File: config.mk
export PLATFORM = asap7
export DESIGN_NAME = lane_phase_scheduler
export DESIGN_NICKNAME = d
export VERILOG_FILES = /design/src/rtl/lane_phase_scheduler.sv
export SDC_FILE = /design/constraint.sdc
export NUM_CORES = 1
export LEC_CHECK = 0
export BUFFER_PORTS_ARGS = -buffer_cell BUFx2_ASAP7_75t_R
export CELL_PAD_IN_SITES_DETAIL_PLACEMENT = 0
export CELL_PAD_IN_SITES_GLOBAL_PLACEMENT = 2
export CORE_MARGIN = 1.5
export CORE_UTILIZATION = 35
export CORNER = BC
export CTS_BUF_LIST = BUFx4_ASAP7_75t_R BUFx8_ASAP7_75t_R BUFx16f_ASAP7_75t_R
export DETAILED_ROUTE_END_ITERATION = 7
export PLACE_DENSITY = 0.79
export SLEW_MARGIN = 20
export SYNTH_ARGS = -nofsm -noshare
export SYNTH_HDL_FRONTEND = slang
export SYNTH_SLANG_ARGS = --single-unit
File: constraint.sdc
# times in ps, capacitances in fF
create_clock -name clk -period 235 [get_ports clk]
set_input_delay 23.5 -clock clk [delete_from_list [all_inputs] [get_ports clk]]
set_output_delay 23.5 -clock clk [all_outputs]
set_load 5 [all_outputs]
File: src/rtl/lane_phase_scheduler.sv
// lane_phase_scheduler
//   Sequences four intersection lanes through GREEN, YELLOW and ALL_RED
//   phases. The phase timing advances only on tick cycles without hold.
//   The next lane is found with a rotating-priority search starting just
//   after the current lane. Once latched, that lane is committed.
//
// Ports
//   clk          system clock
//   rst_n        asynchronous active-low reset (lane 0 green)
//   tick         timing strobe; phase timing advances only when tick=1
//   hold         manual freeze; overrides tick
//   lane_req     per-lane vehicle present / waiting
//   green        one-hot green lamp, zero outside GREEN
//   yellow       one-hot yellow lamp, zero outside YELLOW
//   active_lane  lane owning the current phase
//   phase        00=GREEN, 01=YELLOW, 10=ALL_RED
//   switch_pulse one-cycle pulse on entry to GREEN for a new lane
module lane_phase_scheduler #(
  parameter int MIN_GREEN = 5,
  parameter int MAX_GREEN = 20,
  parameter int YELLOW_T  = 3,
  parameter int ALL_RED_T = 1,
  parameter int CNT_W     = 5
) (
  input  logic       clk,
  input  logic       rst_n,
  input  logic       tick,
  input  logic       hold,
  input  logic [3:0] lane_req,
  output logic [3:0] green,
  output logic [3:0] yellow,
  output logic [1:0] active_lane,
  output logic [1:0] phase,
  output logic       switch_pulse
);

  localparam int CW1 = CNT_W + 1;
  localparam logic [CNT_W:0] MIN_G = CW1'(MIN_GREEN);
  localparam logic [CNT_W:0] MAX_G = CW1'(MAX_GREEN);
  localparam logic [CNT_W:0] YEL_T = CW1'(YELLOW_T);
  localparam logic [CNT_W:0] AR_T  = CW1'(ALL_RED_T);

  typedef enum logic [1:0] {
    PH_GREEN   = 2'b00,
    PH_YELLOW  = 2'b01,
    PH_ALL_RED = 2'b10
  } phase_t;

  phase_t           state;
  logic [1:0]       lane;
  logic [1:0]       target;
  logic [CNT_W-1:0] cnt;
  logic             pulse;

  logic             advance;
  logic [3:0]       others;
  logic [CNT_W:0]   cnt_inc;
  logic             green_exit;

  // Saturating green dwell count: holds at MAX_GREEN so an idle lane never wraps.
  function automatic logic [CNT_W-1:0] sat_green(input logic [CNT_W:0] e);
    if (e >= MAX_G) return CNT_W'(MAX_GREEN);
    return e[CNT_W-1:0];
  endfunction

  // Rotating search: cur+1, cur+2, cur+3 (mod 4); first requesting lane wins.
  function automatic logic [1:0] pick_next(input logic [3:0] oth, input logic [1:0] cur);
    logic [1:0] cand;
    logic [1:0] sel;
    logic       found;
    sel   = cur;
    found = 1'b0;
    for (int k = 1; k < 4; k++) begin
      cand = cur + 2'(k);
      if (!found && oth[cand]) begin
        sel   = cand;
        found = 1'b1;
      end
    end
    return sel;
  endfunction

  assign advance = tick & ~hold;
  assign others  = lane_req & ~(4'b0001 << lane);
  assign cnt_inc = {1'b0, cnt} + CW1'(1);

  // A lane may be preempted only when someone else is waiting.
  assign green_exit = (others != 4'b0000) &&
                      (((cnt_inc >= MIN_G) && !lane_req[lane]) || (cnt_inc >= MAX_G));

  always_ff @(posedge clk or negedge rst_n) begin
    if (!rst_n) begin
      state  <= PH_GREEN;
      lane   <= 2'd0;
      target <= 2'd0;
      cnt    <= '0;
      pulse  <= 1'b0;
    end else begin
      pulse <= 1'b0;
      if (advance) begin
        case (state)
          PH_GREEN: begin
            if (green_exit) begin
              state  <= PH_YELLOW;
              target <= pick_next(others, lane);
              cnt    <= '0;
            end else begin
              cnt <= sat_green(cnt_inc);
            end
          end
          PH_YELLOW: begin
            if (cnt_inc == YEL_T) begin
              state <= PH_ALL_RED;
              cnt   <= '0;
            end else begin
              cnt <= cnt_inc[CNT_W-1:0];
            end
          end
          PH_ALL_RED: begin
            if (cnt_inc == AR_T) begin
              state <= PH_GREEN;
              lane  <= target;
              cnt   <= '0;
              pulse <= 1'b1;
            end else begin
              cnt <= cnt_inc[CNT_W-1:0];
            end
          end
          default: begin
            state <= PH_GREEN;
            cnt   <= '0;
          end
        endcase
      end
    end
  end

  // Lamp decode from registered state only.
  assign green        = (state == PH_GREEN)  ? (4'b0001 << lane) : 4'b0000;
  assign yellow       = (state == PH_YELLOW) ? (4'b0001 << lane) : 4'b0000;
  assign active_lane  = lane;
  assign phase        = state;
  assign switch_pulse = pulse;

endmodule

==> qor.csv, run 1 <==
stage;metric;value;unit
outcome;run status;finished, final reports clean;
floorplan;die width;9.473;um
finish;Nets;161;
timing;fmax;4819;MHz
grt;GRT M4 Usage;1.608;%
logic_synthesis;Post-synth top flop;DFFASRHQNx1;
drt;first-pass iteration count of the detailed router;2;
setup_path;WS Path Type;reg -> reg;
logic_synthesis;sequential area share after synthesis;31.01;%
hold_path;Worst Hold Class;in -> async;
grt;first-pass GRT wire length;505;um
drt;Final ANT Viol Nets;0;
logic_synthesis;register bit total from synthesis;12;
floorplan;die height;9.473;um
power;Internal Pwr Total;0.3582;mW
grt;gr usage total;4.450;%
floorplan;# rows;23;
timing;TNS Setup;0;ps
setup_path;Worst Path Max Fanout;7;
cts;Worst-path clk slew;13;ps
grt;GR Util M2;10.05;%
power;Power Dens Cells;35330;nW/um2
floorplan;die area;89.74;um2
power;sw frac;45.07;%
grt;GR M3 Demand/Resource;8.924;%
grt;GRT busiest layer;M2;
cts;# clock sinks;12;
drt;final wirelength;311;um
grt;largest net degree at the start of global routing;16;
placement;PortBufs;20;
grt;grt ovf;0;
setup_path;element type at the critical path start;register;
drt;M4 wire len;17;um
placement;DP Worst Slack;30.94;ps
floorplan;Placeable Area;39.91;um2
setup_path;buffer and inverter count on the worst path;0;
timing;fin crit period;207.5;ps
power;Max rail drop VDD;7249;uV
finish;layout cell share with drive strength beyond 1;38.82;%
setup_path;worst path arrival time;230;ps
placement;GPL Wtd Cong;0.4835;
setup_path;Worst Path Required;257;ps
drt;M3 WL;157;um
timing;Worst Max-Slew Pin Slew;50.09;ps
timing;Final Hold Viols;0;
logic_synthesis;Synth async-reset ratio;100.0;%
power;combinational share of power;66.1;%
timing;Slew HR;84.35;%
finish;Antenna Diode Count;0;
timing;clk_skew;1.357;ps
cts;CTS tree;done;
timing;Final Cycle Share;88.30;%
power;Leak Pwr;9.683;nW
drt;vias;1211;
timing;unrepaired setup endpoints after global routing;false;
logic_synthesis;synthesized area;14.67;um2
logic_synthesis;Post-Syn Instances;117;
setup_path;Worst path slowest cell;DFFASRHQNx1;
cts;maximum buffer depth of the clock tree;2;
setup_path;CP Capture Type;register;
logic_synthesis;Ys Warns;1;
floorplan;IO Count;21;
grt;vias in the first global route;1080;
power;NetSw;0.2940;mW
timing;final count of negative-setup-slack endpoints;0;
setup_path;critical path's top delay family;simple AND/OR/NAND/NOR gates;
logic_synthesis;syn_area_per_cell;0.1254;um2
timing;fin worst setup slack;27.51;ps
drt;vias per inst;6.116;
placement;post-DP HPWL;256.7;um
setup_path;worst-path cell chain;NOR2x1 > AO221x1 > OA31x2 > OR3x1 > OR3x2 > AOI21x1;
cts;root buffer cell;BUFx4;
power;clock power share;11.5;%
drt;WL per Instance;1.571;um
job;Max-Cap Viols;0;
cts;H-tree levels;1;
cts;cts bufs inserted;3;
logic_synthesis;Unique masters post-synth;31;
drt;drt drc;0;
drt;WL M2;125;um
cts;clock insertion delay at the later pin of the skew report;36;ps
floorplan;initial core utilization;36.75;%
finish;synth-to-layout area growth;25.85;%
timing;fin. max-slew vios;0;
power;Flop pwr share;22.4;%
setup_path;slowest cell delay on critical path;59;ps
drt;DR iter-0 viols;38;
-- layout make-up --
cell class	instances	area, um2
well taps	46	1.341
clock buffers	4	0.4811
inverters	14	0.6561
multi-input cells	84	8.879
fillers	226	21.45
repair buffers	26	2.027
flip-flops and latches	12	4.549
tie cells	12	0.5249
-- through the flow --
stage	hold slack (ps)	instance area, um2	util, %	instances	total power [mW]
3_3_place_gp	28.12	17.90	44.87	193	0.5803
4_1_cts	0.8803	18.46	46.26	198	0.6566
3_5_place_dp	28.09	17.90	44.87	193	0.5800
2_1_floorplan	6.597	15.15	-	128	0.5063
5_1_grt	1.190	18.46	46.26	198	0.6789
6_report	0.3825	18.46	46.26	198	0.6522
-- timing repair --
action | CTS | global route
setup buffers | 0 | 0
endpoints found under the hold margin | 12 | 0
resized for setup | 0 | 0
hold buffers | 1 | 0
-- final timing paths --
kind | startpoint | to | slack (ps) | cells past startpoint
max | active_lane[1] | target[1] | 28 | 6
min | rst_n | switch_pulse | 0.4 | 2
max reg2reg | active_lane[1] | target[1] | 28 | 6
min reg2reg | target[0] | target[0] | 42 | 1
max in group asynchronous | rst_n | active_lane[1] | 225 | 2
min in group clk | tick | cnt[0] | 16 | 3
-- cells in the final DEF, fill, tap and decap left out, types with 2 or more instances in the layout --
master,n
OR3x1,3
DFFASRHQNx1,12
AO21x1,6
BUFx4,3
BUFx3,4
AND3x1,11
OR4x1,3
NAND2x1,7
NOR2x1,5
INVx1,12
BUFx2,21
OR2x2,2
XNOR2x2,2
TIEHIx1,12
OAI21x1,9
OA21x2,6
AND2x2,8
AND4x1,4
AO221x1,3
OA211x2,5
AOI21x1,2
-- registers in the layout, indices dropped and copies added, names as in the netlist --
name,cells
cnt,5
switch_pulse,1
target,2
active_lane,2
phase,2
-- power groups by stage --
stage               Clock [mW]  Combinational (mW)  Sequential (mW)
global route            0.0795               0.451            0.149
detailed placement           0               0.432            0.148
global placement             0               0.432            0.148
finish                  0.0752               0.431            0.146
CTS                     0.0766               0.434            0.146
floorplan                    0               0.365            0.142
-- cells in the mapped netlist (3+ instances only) --
| library cell | instances | area (um2) |
|---|---|---|
| INVx1 | 12 | 0.5249 |
| OR4x1 | 3 | 0.3062 |
| NAND2x1 | 7 | 0.6124 |
| OA211x2 | 5 | 0.5832 |
| BUFx2 | 3 | 0.2187 |
| DFFASRHQNx1 | 12 | 4.549 |
| NOR2x1 | 5 | 0.4374 |
| OR3x1 | 3 | 0.2624 |
| AO221x1 | 3 | 0.4374 |
| AND2x2 | 8 | 0.6998 |
| AND4x1 | 4 | 0.4082 |
| AO21x1 | 6 | 0.5249 |
| OAI21x1 | 9 | 1.050 |
| AND3x1 | 11 | 0.9623 |
| OA21x2 | 6 | 0.6124 |
-- cells by family (layout without fill, tap and decap cells) --
| family | after synthesis | after routing | share of synthesized area (%) |
|---|---|---|---|
| simple gates | 47 | 47 | 29.72 |
| compound gates | 34 | 34 | 27.53 |
| buf+inv | 20 | 44 | 8.151 |
| other cells | 1 | 12 | 0.2982 |
| flops | 12 | 12 | 31.01 |
| xor+xnor | 3 | 3 | 3.280 |
-- per-layer routing --
metal  share of wire [%]  up-vias
M7                     0        -
M6                     0        0
M5                   3.2        0
M4                   5.5       18
M3                    50       50
M2                    40      672
M1                     -      471
Power figures use the tool's default switching activity.
==> inputs of run 2 (changes only) <==
Settings changed: BUFFER_PORTS_ARGS -buffer_cell BUFx2_ASAP7_75t_R to -buffer_cell BUFx4_ASAP7_75t_R, HOLD_SLACK_MARGIN set to 6.0.
==> qor.csv, run 2 (synthesized netlist as in run 1, its figures left out) <==
stage;metric;value;unit
power;Leak Pwr;10.37;nW
cts;# resized after CTS;0;
timing;Worst Max-Slew Pin Slew;60.37;ps
finish;Antenna Diode Count;0;
cts;Worst-path clk slew;13;ps
timing;Final Hold Viols;0;
timing;unrepaired setup endpoints after global routing;false;
floorplan;Placeable Area;39.91;um2
timing;Min Hold Slack;15.91;ps
placement;PortBufs;20;
drt;first-pass iteration count of the detailed router;3;
grt;gr usage total;4.368;%
cts;hold bufs inserted after CTS;2;
cts;# clock sinks;12;
setup_path;CP Capture Type;register;
timing;fin crit period;214.1;ps
cts;H-tree levels;1;
drt;DR iter-0 viols;17;
floorplan;# rows;23;
grt;vias in the first global route;1136;
finish;commonest non-fill, non-tap cells in the layout;BUFx4 (23), INVx1 (12), DFFASRHQNx1 (12), TIEHIx1 (12), AND3x1 (11);
floorplan;die area;89.74;um2
grt;grt ovf;0;
finish;commonest non-fill, non-tap cell in the layout;BUFx4;
setup_path;WS Path Type;reg -> reg;
job;Max-Cap Viols;0;
floorplan;IO Count;21;
timing;final count of negative-setup-slack endpoints;0;
hold_path;Worst Hold Class;in -> async;
floorplan;initial core utilization;36.75;%
setup_path;worst path arrival time;237;ps
cts;CTS tree;done;
setup_path;Worst Path Max Fanout;9;
cts;root buffer cell;BUFx4;
timing;TNS Setup;0;ps
outcome;run status;finished, final reports clean;
finish;FILL cells;222;
power;power after layout;0.6673;mW
setup_path;Worst Path Required;258;ps
drt;vias;1189;
drt;drt drc;0;
drt;vias per inst;5.975;
cts;number of post-CTS setup repair buffers;0;
power;Power Dens Cells;35020;nW/um2
timing;Final Cycle Share;91.09;%
floorplan;die height;9.473;um
timing;Slew HR;81.13;%
setup_path;element type at the critical path start;register;
placement;post-DP HPWL;256.7;um
floorplan;die width;9.473;um
cts;cts bufs inserted;3;
placement;GPL Wtd Cong;0.4763;
drt;final wirelength;308;um
finish;synth-to-layout area growth;29.93;%
finish;Nets;162;
timing;fin. max-slew vios;0;
drt;WL per Instance;1.548;um
finish;layout cell share with drive strength beyond 1;39.22;%
power;Max rail drop VDD;7284;uV
cts;maximum buffer depth of the clock tree;2;
finish;number of flip-flops in the largest register;5;
grt;first-pass GRT wire length;507;um
drt;Final ANT Viol Nets;0;
grt;largest net degree at the start of global routing;13;
timing;clk_skew;1.403;ps
placement;dpl cells;193;
cts;clock insertion delay at the later pin of the skew report;36;ps
finish;Top reg by flops;cnt;
placement;DP Worst Slack;22.36;ps
setup_path;r2r setup slk;21;ps
timing;fin worst setup slack;20.94;ps
finish;final cell count without fillers;199;
timing;fmax;4672;MHz
-- run 2: power breakdown --
part           switching [mW]  internal [mW]  leakage, nW
registers              0.0420          0.108         1.32
clock network          0.0257         0.0494        0.381
logic                   0.225          0.218         8.67
total                   0.293          0.375         10.4
-- run 2: area by class of cell --
type / count / area (um2) / share of cell area [%]
Inverter: 14 / 0.6561 / 3.443
Tie cell: 12 / 0.5249 / 2.754
Clock buffer: 4 / 0.4811 / 2.525
Tap cell: 46 / 1.341 / 7.039
Sequential cell: 12 / 4.549 / 23.87
Multi-Input combinational cell: 84 / 8.879 / 46.60
Timing Repair Buffer: 27 / 2.624 / 13.77
-- run 2: path summary, 6_finish.rpt --
kind                                start  cells after the start              to
max                        active_lane[0]                      6       target[1]
min                                 rst_n                      3    switch_pulse
max reg2reg                active_lane[0]                      6       target[1]
min reg2reg                     target[0]                      1       target[0]
max in group asynchronous           rst_n                      3  active_lane[0]
min in group clk                     tick                      3          cnt[0]
-- run 2: metrics by stage --
| stage | util (%) | area, um2 |
|---|---|---|
| 3_3_place_gp | 46.18 | 18.43 |
| 5_1_grt | 47.75 | 19.06 |
| 3_5_place_dp | 46.18 | 18.43 |
| 6_report | 47.75 | 19.06 |
| 2_1_floorplan | - | 15.15 |
| 4_1_cts | 47.75 | 19.06 |
-- run 2: worst max-delay path, cell delays in order, from the launching register on --
cell and delay (ps):
DFFASRHQNx1 65, NOR2x1 21, AO221x1 31, OA31x2 19, OR3x1 23, OR3x2 30
AOI21x1 10
-- run 2: metal layers --
layer	global-route usage, %	up-vias	share of wire (%)	wire, um
M3	9.065	55	49	152
M6	0	0	0	0
M1	-	473	-	-
M7	0	-	0	0
M2	9.095	641	40	123
M4	1.700	20	6.2	19
M5	1.286	0	4.2	13
==> inputs of run 3 (changes only) <==
Settings changed: RECOVER_POWER set to 50.
==> qor.csv, run 3 (synthesized netlist as in run 1, its figures left out) <==
stage;metric;value;unit
floorplan;die height;9.473;um
setup_path;Worst Path Required;258;ps
grt;gr usage total;4.368;%
power;sw frac;43.79;%
grt;GR Util M2;9.095;%
drt;final wirelength;307;um
timing;fin. max-slew vios;0;
cts;# clock sinks;12;
grt;largest net degree at the start of global routing;13;
placement;PortBufs;20;
timing;fin worst setup slack;20.24;ps
cts;maximum buffer depth of the clock tree;2;
finish;Antenna Diode Count;0;
timing;clk_skew;1.403;ps
setup_path;WS Path Type;reg -> reg;
power;Internal Pwr Total;0.3736;mW
floorplan;IO Count;21;
floorplan;# rows;23;
hold_path;Worst Hold Class;in -> async;
drt;DR iter-0 viols;19;
finish;layout cell share with drive strength beyond 1;38.56;%
setup_path;CP Capture Type;register;
drt;vias;1193;
timing;Slew HR;83.55;%
outcome;run status;finished, final reports clean;
timing;Worst Max-Slew Pin Slew;52.64;ps
drt;vias per inst;5.995;
finish;FILL cells;223;
floorplan;die width;9.473;um
cts;H-tree levels;1;
timing;fmax;4656;MHz
setup_path;Worst Path Max Fanout;9;
drt;Final ANT Viol Nets;0;
finish;register area;4.549;um2
grt;GR M3 Demand/Resource;9.065;%
drt;drt drc;0;
grt;vias in the first global route;1136;
finish;commonest non-fill, non-tap cell in the layout;BUFx4;
timing;fin crit period;214.8;ps
finish;Top reg by flops;cnt;
grt;GRT busiest layer;M2;
finish;Nets;162;
finish;synth-to-layout area growth;29.73;%
grt;GRT M4 Usage;1.700;%
finish;area of the multi-input gates;8.879;um2
power;Flop pwr share;22.3;%
timing;Final Hold Viols;0;
finish;commonest non-fill, non-tap cells in the layout;BUFx4 (23), INVx1 (13), DFFASRHQNx1 (12), TIEHIx1 (12), AND3x1 (11);
power;clock power share;11.3;%
timing;Final Cycle Share;91.39;%
cts;root buffer cell;BUFx4;
floorplan;initial core utilization;36.75;%
setup_path;worst path arrival time;238;ps
cts;cts bufs inserted;3;
power;NetSw;0.2910;mW
drt;first-pass iteration count of the detailed router;3;
placement;GPL Wtd Cong;0.4763;
cts;clock insertion delay at the later pin of the skew report;36;ps
floorplan;die area;89.74;um2
grt;first-pass GRT wire length;507;um
setup_path;element type at the critical path start;register;
drt;WL per Instance;1.543;um
power;Leak Pwr;10.34;nW
timing;TNS Setup;0;ps
job;Max-Cap Viols;0;
cts;hold bufs inserted after CTS;2;
finish;number of flip-flops in the largest register;5;
power;power after layout;0.6646;mW
cts;# resized after CTS;0;
cts;Worst-path clk slew;13;ps
power;Max rail drop VDD;7275;uV
cts;number of post-CTS setup repair buffers;0;
timing;unrepaired setup endpoints after global routing;false;
placement;post-DP HPWL;256.7;um
power;combinational share of power;66.4;%
timing;final count of negative-setup-slack endpoints;0;
floorplan;Placeable Area;39.91;um2
grt;grt ovf;0;
placement;DP Worst Slack;22.36;ps
power;Power Dens Cells;34930;nW/um2
cts;CTS tree;done;
==> run 3: path summary, 6_finish.rpt <==
kind / slack (ps) / start / end / cells after the start
max in group asynchronous: 209 / rst_n / active_lane[0] / 3
min in group clk: 21 / tick / cnt[0] / 3
max: 20 / active_lane[0] / target[0] / 6
min: 16 / rst_n / switch_pulse / 3
max reg2reg: 20 / active_lane[0] / target[0] / 6
min reg2reg: 42 / target[0] / target[0] / 1
==> run 3: cell type report <==
class,instances,share of cell area [%]
tie cells,12,2.759
clock buffers,4,2.529
multi-input cells,84,46.67
flip-flops and latches,12,23.91
repair buffers,27,13.79
well taps,46,7.050
inverters,14,3.295
==> run 3: critical path, cell delays in order (launching register included) <==
cell and delay [ps]:
DFFASRHQNx1 61, INVx1 26, OR4x1 34, OA21x2 21, OA211x2 29, AND5x1 20, AOI21x1 9
==> run 3: routing by layer <==
| metal | share of wire, % | routed length [um] | vias up |
|---|---|---|---|
| M1 | - | - | 473 |
| M2 | 39 | 121 | 638 |
| M3 | 49 | 151 | 62 |
| M4 | 6.5 | 20 | 20 |
| M5 | 4.2 | 13 | 0 |
| M6 | 0 | 0 | 0 |
| M7 | 0 | 0 | - |
==> run 3: power by group through the flow <==
stage | Sequential [mW] | Combinational (mW) | Clock (mW)
after CTS | 0.150 | 0.446 | 0.0760
after global routing | 0.151 | 0.460 | 0.0777
after global placement | 0.151 | 0.445 | 0
after detailed placement | 0.151 | 0.444 | 0
after floorplan | 0.142 | 0.365 | 0
final | 0.148 | 0.442 | 0.0751
==> run 3: metrics by stage <==
stage	util, %	cells	instance area (um2)	hold WS [ps]
after floorplan	-	128	15.15	6.597
after global placement	46.18	193	18.43	33.04
after detailed placement	46.18	193	18.43	32.92
after CTS	47.75	199	19.06	16.35
after global routing	47.68	199	19.03	17.93
final	47.68	199	19.03	15.91
